==> config.mk <==
export PLATFORM = ihp-sg13g2
export DESIGN_NAME = la_out_bank
export DESIGN_NICKNAME = d
export VERILOG_FILES = /design/src/rtl/la_out_bank.sv
export SDC_FILE = /design/constraint.sdc
export NUM_CORES = 1
export LEC_CHECK = 0
export BUFFER_PORTS_ARGS = -buffer_cell sg13g2_buf_2
export CELL_PAD_IN_SITES_DETAIL_PLACEMENT = 1
export CELL_PAD_IN_SITES_GLOBAL_PLACEMENT = 2
export CORE_MARGIN = 20
export CORE_UTILIZATION = 25
export CTS_CLUSTER_DIAMETER = 100
export DETAILED_ROUTE_END_ITERATION = 8
export GPL_TIMING_DRIVEN = 0
export PLACE_DENSITY = 0.65
export SLEW_MARGIN = 15
export SYNTH_ARGS = -nofsm -noshare
export SYNTH_HDL_FRONTEND = slang
export SYNTH_SLANG_ARGS = --single-unit
==> constraint.sdc <==
create_clock -name sys_clk -period 3.5 [get_ports sys_clk]
set_input_delay 0.35 -clock sys_clk [delete_from_list [all_inputs] [get_ports sys_clk]]
set_output_delay 0.35 -clock sys_clk [all_outputs]
set_load 0.02 [all_outputs]
==> src/rtl/la_out_bank.sv <==
// Logic-analyzer output bank: shadowed output words with atomic commit,
// optional auto-commit, and timed pulse overlay on the output bus.
module la_out_bank #(
    parameter int unsigned LA_WIDTH  = 128,
    parameter int unsigned PULSE_LEN = 4,
    localparam int unsigned N        = LA_WIDTH / 32,
    localparam int unsigned AW       = $clog2(2 * N + 1)
) (
    input  logic                sys_clk,
    input  logic                sys_rst,
    input  logic                wr_valid,
    output logic                wr_ready,
    input  logic [AW-1:0]       wr_addr,
    input  logic [31:0]         wr_data,
    input  logic [3:0]          wr_strb,
    input  logic                rd_valid,
    input  logic [AW-1:0]       rd_addr,
    output logic [31:0]         rd_data,
    output logic                rd_ack,
    output logic [LA_WIDTH-1:0] la_output,
    output logic                busy
);

    localparam int unsigned IW = (N > 1) ? $clog2(N) : 1;

    logic [N-1:0][31:0] storage_q;
    logic [N-1:0][31:0] shadow_q;
    logic [N-1:0][31:0] mask_q;
    logic [7:0]         count_q;
    logic               auto_q;

    logic               wr_fire;
    logic               wr_is_sh;
    logic               wr_is_pl;
    logic               wr_is_ctrl;
    logic [IW-1:0]      wr_sh_idx;
    logic [IW-1:0]      wr_pl_idx;
    logic [IW-1:0]      rd_sh_idx;
    logic [IW-1:0]      rd_pl_idx;
    logic [31:0]        sh_merged;
    logic [31:0]        pl_merged;
    logic [31:0]        rd_word;

    // Byte-lane merge of new data over an existing word.
    function automatic logic [31:0] merge(input logic [31:0] old,
                                          input logic [31:0] data,
                                          input logic [3:0]  strb);
        logic [31:0] r;
        r = old;
        for (int k = 0; k < 4; k++) begin
            if (strb[k]) r[8*k +: 8] = data[8*k +: 8];
        end
        return r;
    endfunction

    assign busy      = (count_q != 8'd0);
    assign wr_ready  = !busy && !sys_rst;
    assign la_output = storage_q | (busy ? mask_q : '0);

    always_comb begin
        wr_fire    = wr_valid && wr_ready;
        wr_is_sh   = (wr_addr < AW'(N));
        wr_is_pl   = !wr_is_sh && (wr_addr < AW'(2 * N));
        wr_is_ctrl = (wr_addr == AW'(2 * N));
        wr_sh_idx  = IW'(wr_addr);
        wr_pl_idx  = IW'(wr_addr - AW'(N));
        rd_sh_idx  = IW'(rd_addr);
        rd_pl_idx  = IW'(rd_addr - AW'(N));
        sh_merged  = merge(shadow_q[wr_sh_idx], wr_data, wr_strb);
        pl_merged  = merge(mask_q[wr_pl_idx], wr_data, wr_strb);

        // Reads see register state before any same-cycle write.
        rd_word = 32'd0;
        if (rd_addr < AW'(N)) begin
            rd_word = shadow_q[rd_sh_idx];
        end else if (rd_addr < AW'(2 * N)) begin
            rd_word = busy ? mask_q[rd_pl_idx] : 32'd0;
        end else if (rd_addr == AW'(2 * N)) begin
            rd_word = {30'd0, auto_q, 1'b0};
        end
    end

    always_ff @(posedge sys_clk) begin
        if (sys_rst) begin
            storage_q <= '0;
            shadow_q  <= '0;
            mask_q    <= '0;
            count_q   <= 8'd0;
            auto_q    <= 1'b0;
            rd_data   <= 32'd0;
            rd_ack    <= 1'b0;
        end else begin
            rd_ack <= rd_valid;
            if (rd_valid) rd_data <= rd_word;

            // Pulse countdown; mask is dropped on the final active cycle.
            if (count_q != 8'd0) begin
                count_q <= count_q - 8'd1;
                if (count_q == 8'd1) mask_q <= '0;
            end

            if (wr_fire) begin
                if (wr_is_sh) begin
                    shadow_q[wr_sh_idx] <= sh_merged;
                    if (auto_q) storage_q[wr_sh_idx] <= sh_merged;
                end else if (wr_is_pl) begin
                    mask_q            <= '0;
                    mask_q[wr_pl_idx] <= pl_merged;
                    if (pl_merged != 32'd0) count_q <= 8'(PULSE_LEN);
                end else if (wr_is_ctrl && wr_strb[0]) begin
                    auto_q <= wr_data[1];
                    if (wr_data[0]) storage_q <= shadow_q;
                end
            end
        end
    end

endmodule
# ---- Word-level counts from Yosys, hierarchy flattened
# Cells that the tools add are included.
dict set report totals {
  regBits 426
  latch_bits 0
  mem_bits_rw 0
  romBits 0
  inputBits 48
  output_inout_bits 163
  word_cells 96
  memories 0
}
dict set report classes {
  n_addsub 3
  multipliers 0
  div_mod_pow 0
  n_lt_le_gt_ge 10
  n_eq_ne 5
  shifts 0
  mux 42
  bitwise_logic 4
  reduce_logical 16
}
# cell count
set op_table {}
lappend op_table {{128-bit two-way mux} 11}
lappend op_table {{32-bit two-way mux} 9}
lappend op_table {{32-bit binary-select mux with 2-bit select} 4}
lappend op_table {{128-bit bitwise mux} 2}
lappend op_table {{128-bit AND} 1}
lappend op_table {{32-bit demux with 2-bit select} 2}
lappend op_table {{128-bit bitwise OR} 1}
lappend op_table {{8-bit two-way mux} 13}
lappend op_table {{32-bit nonzero test} 1}
lappend op_table {{2-bit by 3-bit less-than comparator with 1-bit output (second input constant)} 4}
lappend op_table {{4-bit equality test (second input constant)} 2}
lappend op_table {{8-bit by 1-bit equality test with 1-bit output (second input constant)} 1}
lappend op_table {{4-bit by 3-bit less-than comparator with 1-bit output (second input constant)} 2}
lappend op_table {{4-bit less-than comparator (second input constant)} 2}
lappend op_table {{8-bit nonzero test} 1}
lappend op_table {{8-bit by 1-bit subtractor with 8-bit output (second input constant)} 1}
lappend op_table {{1-bit logical AND} 6}
lappend op_table {{5-bit AND reduction} 1}
lappend op_table {{2-bit by 1-bit >= comparator with 1-bit output (second input constant)} 2}
lappend op_table {{2-bit != test (second input constant)} 2}
lappend op_table {{4-bit AND reduction} 1}
lappend op_table {{2-bit nonzero test} 2}
lappend op_table {{2-bit by 1-bit subtractor with 2-bit output (second input constant)} 2}
lappend op_table {{1-bit zero test} 3}
lappend op_table {{other kinds (3)} 4}

# ---- Longest topological paths before layout
# Gate-level depths: netlist of the first run.
dict set report logic_depth {
  ltp_word 9
  depth_mapped 12
  mapped_depth_nobuf 7
}

# ---- Worst setup path before layout of the first run
# No wires, ideal clock.
dict set report synth_timing {
  kind {input to register}
  from {input rd_addr[0]}
  to {register rd_data[31]}
  setup_ns 0.122
  t_arrival_ns 1.466
  t_required_ns 3.378
  setup_slack_ns 1.912
  stages 7
  cell_sequence {buf_1 > buf_2 > buf_1 > mux4_1 > a22oi_1 > a21oi_1 > nor2b_1}
}
dict set report synth_between {
  elab_chain_len 6
  word_cells_on_any_way 10
  cone_classes {add/sub (1); order compare (2); mux (7)}
}
# item line
set synth_lines {}
lappend synth_lines {{start: declaration} 17} ;# input logic [AW-1:0] rd_addr,
lappend synth_lines {{2-bit by 1-bit subtractor with 2-bit output} 68} ;# rd_pl_idx = IW'(rd_addr - AW'(N));
lappend synth_lines {{32-bit binary-select mux with 2-bit select} 77} ;# rd_word = busy ? mask_q[rd_pl_idx] : 32'd0;
lappend synth_lines {{32-bit two-way mux (not written as such)} 77}
lappend synth_lines {{32-bit two-way mux} 77}
lappend synth_lines {{32-bit two-way mux} 76} ;# end else if (rd_addr < AW'(2 * N)) begin
lappend synth_lines {{32-bit two-way mux *} 74} ;# if (rd_addr < AW'(N)) begin
lappend synth_lines {{end signal: assignment} 94} ;# if (rd_valid) rd_data <= rd_word;
lappend synth_lines {{end: declaration} 18} ;# output logic [31:0] rd_data,
# Every way passes the cells marked *; elsewhere a longest branch is shown, timed or not. The select of a mux whose other input is x is not followed.
# A chain may end at the register's enable or synchronous reset.

# ---- Worst setup path in the final report of the first run
dict set report layout_timing {
  from {input wr_addr[0]}
  to {register count_q[2]}
}
dict set report layout_between {
  elab_chain_len 9
  word_cells_on_any_way 16
  cone_classes {add/sub (1); order compare (2); mux (10); reduce/logical (3)}
}
# item line
set layout_lines {}
lappend layout_lines {{start: declaration} 13} ;# input logic [AW-1:0] wr_addr,
lappend layout_lines {{2-bit by 1-bit subtractor with 2-bit output} 66} ;# wr_pl_idx = IW'(wr_addr - AW'(N));
lappend layout_lines {{32-bit binary-select mux with 2-bit select} 70} ;# pl_merged = merge(mask_q[wr_pl_idx], wr_data, wr_strb);
lappend layout_lines {{32-bit two-way mux (not written as such)} 70}
lappend layout_lines {{8-bit two-way mux} 51} ;# if (strb[k]) r[8*k +: 8] = data[8*k +: 8];
lappend layout_lines {{32-bit nonzero test} 109} ;# if (pl_merged != 32'd0) count_q <= 8'(PULSE_LEN);
lappend layout_lines {{8-bit two-way mux} 109}
lappend layout_lines {{8-bit two-way mux} 106} ;# end else if (wr_is_pl) begin
lappend layout_lines {{8-bit two-way mux *} 103} ;# if (wr_is_sh) begin
lappend layout_lines {{8-bit two-way mux *} 102} ;# if (wr_fire) begin
lappend layout_lines {{end signal: assignment} 98} ;# count_q <= count_q - 8'd1;
lappend layout_lines {{end signal: assignment} 109}
lappend layout_lines {{end: declaration} 29} ;# logic [7:0] count_q;
# Marks and branches as above.

==> reports/qor.yml, run 1 <==
status:
  status: "finished, final reports clean"
synth:
  ys_seq_area_share_pct: 46.0
  yosys_warnings: 1
  ys_types: 35
  syn_inst: 2744
  syn-cell-area_um2: 45400
  syn_avg_cell_area_um2: 16.5
  synth_ff_type: "dfrbpq_1"
  synth-seq-cells: 426
die:
  io_pins: 211
  core.rowCount: 111
  dieArea_um2: 217000
  nWellTaps: 0
  die-width_um: 466
  core-area_um2: 179000
  floorplan.initialDensity_pct: 25.4
  die_y_um: 466
hold_path:
  min_to: "storage_q[36]"
  hold-path-cell-count: 2
  min-delay-start: "storage_q[36]"
  hold_path.class: "reg -> reg"
grt:
  grt_usage_pct: 11.2
  antenna_found_initial: 1
  grt_pass1_vias: 24200
  grt_start_max_net_pins: 9
  grt-ovfl-total: 0
  grt_pass1_wl_mm: 253
timing:
  slew_viol_final: 0
  report.final.setup_viol: 0
  rsz0062_at_grt: "false"
  hold_viol: 0
  fin_hold_ws_ps: 290
  clock_skew_ps: 12.0
  relSlewSlack_pct: 68.9
  timing.fmax_mhz: 314
  fanout_violations: 0
  worst_slew_pin_slew_ps: 780
  layout_setup_ws_ps: 317
  min_period_over_period_pct: 91.0
  post-route-min-period_ps: 3180
drt:
  viasPerCell: 6.48
  route.metal4.wl_mm: 6.65
  wl_per_cell_um: 52.7
  via_count: 23700
  drc_errors: 0
  firstDrtPassIters: 5
  top_layer: "Metal5"
  wl_metal2_mm: 94.6
  routed_wl_mm: 193
  final_antenna_net_count: 0
  drt_iter0_drc: 1562
  metal3_length_mm: 91.2
setup_path:
  rr_startpoint: "count_q[3]"
  start_kind: "primary input"
  reg2reg_depth: 14
  end_kind: "register"
  r2r-end: "mask_q[87]"
  crit_required_ps: 3690
  r2r_setup_slack_ps: 670
  cp_data_arrival_time_ps: 3370
  cp_max_fo: 8
  crit_type: "in -> reg"
pwr:
  power.density_nw_per_um2: 250
  total_power_uw: 13700
  ir_worst_vdd_uv: 19700
  p_leak_uw: 7.70
placement:
  place.gp.congestion: 0.486
  place_area_um2: 51900
  portBuffers: 199
  hpwl_mm: 163
  place_ws_ps: -70.0
clock_network:
  cts_max_path_buffers: 3
  post-cts-setup-buffers: 0
  cts_tree: "done"
  cts_sinks: 426
  h-tree-depth: 3
  clock-root-buffer: "buf_16"
  ctsHoldBuffers: 0
  clock_latency_ps: 310
  cts_resized: 0
  cts.clk_slew.worst_paths_ps: 30
  cts_buffers: 64
flow_run:
  cap_violations: 0
finish:
  mostFrequentLayoutCell: "nor2_1"
  layout-drive-gt1-share_pct: 11.3
  n_antenna_cell: 0
  final_area_um2: 54900
  layout_common_cells: "449 x nor2_1, 426 x dfrbpq_1, 426 x tiehi"
  nNetsFinal: 3705
  syn_to_final_growth_pct: 21.0
  final_core_util_pct: 30.7
==> registers in the layout, summed over array words and instances (netlist names) <==
| register | cells |
|---|---|
| storage_q | 128 |
| shadow_q | 128 |
| count_q | 8 |
| rd_data | 32 |
| auto_q | 1 |
| mask_q | 128 |
| rd_ack | 1 |
==> cells by family (layout without fill, tap and decap cells) <==
family,count (synthesis),count (layout),synth area share (%)
other,1,426,0.0160
muxes,175,175,11.2
xor gates and xnor gates,2,2,0.0640
and+or+nand+nor,1015,1015,17.1
AOI/OAI and AO/OA,792,792,17.8
buffers and inverters,333,826,7.80
DFF,426,426,46.0
==> layer usage <==
| metal | up-vias | track usage [%] |
|---|---|---|
| Metal1 | 11400 | - |
| Metal2 | 11700 | 25.6 |
| Metal3 | 623 | 19.3 |
| Metal4 | 31 | 0.533 |
| Metal5 | - | 0.103 |
==> worst max-delay path by stage <==
stage               start           to  slack (ps)  cells after the start
6_report       wr_addr[0]   count_q[2]         320                      9
5_1_grt        wr_addr[0]   count_q[2]         170                     11
4_1_cts        wr_addr[0]   count_q[2]         300                     11
3_5_place_dp   wr_addr[0]   count_q[2]         -70                     11
3_3_place_gp   wr_addr[0]   count_q[2]         -50                      8
2_1_floorplan  rd_addr[0]  rd_data[31]        1910                      7
==> cell usage after synthesis, types with 37 or more instances <==
library cell  number  area share, %
buf_4             37            1.2
dfrbpq_1         426             46
buf_2             71            1.4
nor2b_1           43           0.86
nand2_1          409            6.5
buf_1            186            3.0
mux4_1            96            8.1
a21o_1           139            3.9
a21oi_1          329            6.6
mux2_1            79            3.2
nor2_1           449            7.2
a22oi_1          171            4.1
o21ai_1          139            2.8
==> metrics by stage <==
stage               cells  setup TNS (ps)
floorplan            3169               0
global placement     3368           -51.5
detailed placement   3591           -70.0
CTS                  3662               0
global route         3662               0
finish               3662               0
==> power by group <==
part           switching, uW  internal [uW]
sequential              24.1           6670
clock                   1630           2770
combinational           1800            798
total                   3460          10200
==> worst max-delay path, stage by stage <==
cell and delay [ps]:
buf_2 130, buf_2 170, buf_1 560, mux2_1 300
a221oi_1 530, nand4_1 360, nor4_1 470, and4_1 390
o21ai_1 80
==> layout make-up <==
class,count,area [um^2]
timing repair buffer,422,3420
sequential,426,20900
inverter,10,59.9
fill,12900,124000
clock inverter,3,20.0
multi-input combinational,1984,21000
buffer,323,3480
tie,426,3090
clock buffer,68,3020
No activity file was read; power rests on OpenSTA's default activity.
==> run 2: changes to the inputs <==
--- a/config.mk
+++ b/config.mk
@@ -9,11 +9,10 @@
 export CELL_PAD_IN_SITES_DETAIL_PLACEMENT = 1
 export CELL_PAD_IN_SITES_GLOBAL_PLACEMENT = 2
 export CORE_MARGIN = 20
-export CORE_UTILIZATION = 25
+export CORE_UTILIZATION = 35
 export CTS_CLUSTER_DIAMETER = 100
 export DETAILED_ROUTE_END_ITERATION = 8
-export GPL_TIMING_DRIVEN = 0
-export PLACE_DENSITY = 0.65
+export PLACE_DENSITY = 0.83
 export SLEW_MARGIN = 15
 export SYNTH_ARGS = -nofsm -noshare
 export SYNTH_HDL_FRONTEND = slang
==> reports/qor.yml, run 2 (synthesis results as in run 1) <==
status:
  status: "finished, final reports clean"
placement:
  portBuffers: 210
  hpwl_mm: 102
  place_ws_ps: 910
  place.gp.congestion: 0.506
  place_area_um2: 49400
timing:
  rsz0062_at_grt: "false"
  timing.fmax_mhz: 380
  fin_hold_ws_ps: 261
  worst_slew_pin_slew_ps: 806
  setup_tns_ps: 0
  layout_setup_ws_ps: 868
  fanout_violations: 0
  post-route-min-period_ps: 2630
  clock_skew_ps: 13.1
  slew_viol_final: 0
  report.final.setup_viol: 0
  hold_viol: 0
  relSlewSlack_pct: 67.9
  min_period_over_period_pct: 75.2
pwr:
  ir_worst_vdd_uv: 8110
  power.density_nw_per_um2: 240
  p_leak_uw: 4.64
  total_power_uw: 12600
setup_path:
  cpMaxStageDelayCell: "or4_1"
  cp_max_fo: 8
  crit_type: "reg -> out"
  r2r_setup_slack_ps: 1020
  cp_data_arrival_time_ps: 2280
  start_kind: "register"
  end_kind: "primary output"
  cpPeakStageDelay_ps: 280
  path_cells: "or4_1 -> nor3_2 -> inv_4 -> buf_1 -> buf_1 -> buf_1 -> buf_1 -> a21o_1 -> buf_2"
  crit_required_ps: 3150
  critPathMostFrequentCell: "buf_1"
die:
  floorplan.initialDensity_pct: 35.5
  io_pins: 211
  core.rowCount: 94
  die_y_um: 400
  dieArea_um2: 160000
  nWellTaps: 0
  die-width_um: 400
  core-area_um2: 128000
clock_network:
  ctsHoldBuffers: 0
  post-cts-setup-buffers: 0
  h-tree-depth: 3
  cts_sinks: 426
  cts.clk_slew.worst_paths_ps: 30
  clock-root-buffer: "buf_16"
  cts_resized: 0
  cts_tree: "done"
  cts_buffers: 65
  clock_latency_ps: 310
  cts_max_path_buffers: 3
drt:
  firstDrtPassIters: 5
  wl_per_cell_um: 37.2
  drc_errors: 0
  drt_iter0_drc: 1231
  viasPerCell: 6.25
  final_antenna_net_count: 0
  routed_wl_mm: 129
  via_count: 21600
finish:
  syn_to_final_growth_pct: 15.7
  multiInputGateArea_um2: 21000
  nNetsFinal: 3501
  largestRegisters: "mask_q x128, shadow_q x128, storage_q x128"
  layout_common_cells: "449 x nor2_1, 426 x dfrbpq_1, 426 x tiehi"
  seq_area_um2: 20900
  fillCellCount: 8934
  n_antenna_cell: 0
  mostFrequentLayoutCell: "nor2_1"
  layout-drive-gt1-share_pct: 9.28
  final_area_um2: 52500
hold_path:
  hold_path.class: "in -> reg"
grt:
  antenna_found_initial: 0
  grt_usage_pct: 10.3
  grt_start_max_net_pins: 9
  grt-ovfl-total: 0
  grt_pass1_wl_mm: 187
  grt_pass1_vias: 22800
flow_run:
  cap_violations: 0
[run 2: cell count changes in the layout (fill, tap and decap cells not counted), sizes merged]
cell  change
buf     -204
inv       +2
[run 2: through the flow]
step | std cells | util [%]
6_report | 3460 | 41.1
5_1_grt | 3460 | 41.1
4_1_cts | 3460 | 41.1
3_5_place_dp | 3386 | 38.6
3_3_place_gp | 3386 | 38.6
2_1_floorplan | 3169 | -
[run 2: worst paths after layout]
path,depth (start not counted),endpoint,startpoint
setup / recovery,9,la_output[51],count_q[2]
hold / removal,2,mask_q[99],sys_rst
setup reg to reg,7,mask_q[78],count_q[2]
hold reg to reg,2,storage_q[70],storage_q[70]
[run 2: critical path, delay by kind of cell (launching register included)]
kind,cells,cell delay (ps)
buf+inv,6,1050
flops,1,210
compound gates,1,160
simple gates,2,550
[run 2: where the power goes]
| part | total, uW | switching [uW] | internal (uW) |
|---|---|---|---|
| Clock | 4400 | 1570 | 2830 |
| Combinational | 1460 | 1040 | 426 |
| Sequential | 6700 | 32.5 | 6670 |
| Total | 12600 | 2640 | 9920 |
[run 2: final cells by class]
type	instances	share of cell area, %
clock inverter	5	0.0519
clock buffer	69	5.88
tie	426	5.89
sequential	426	39.8
multi-input combinational	1984	39.9
timing repair buffer	540	8.36
inverter	10	0.114
[run 2: routing by layer]
| layer | vias to the layer above | routed length, um | share of wire [%] | global-route usage, % |
|---|---|---|---|---|
| Metal3 | 372 | 59100 | 46 | 17.0 |
| Metal5 | - | 0 | 0 | 0 |
| Metal4 | 0 | 3560 | 2.8 | 0.300 |
| Metal2 | 10300 | 66200 | 51 | 24.6 |
| Metal1 | 10900 | - | - | - |
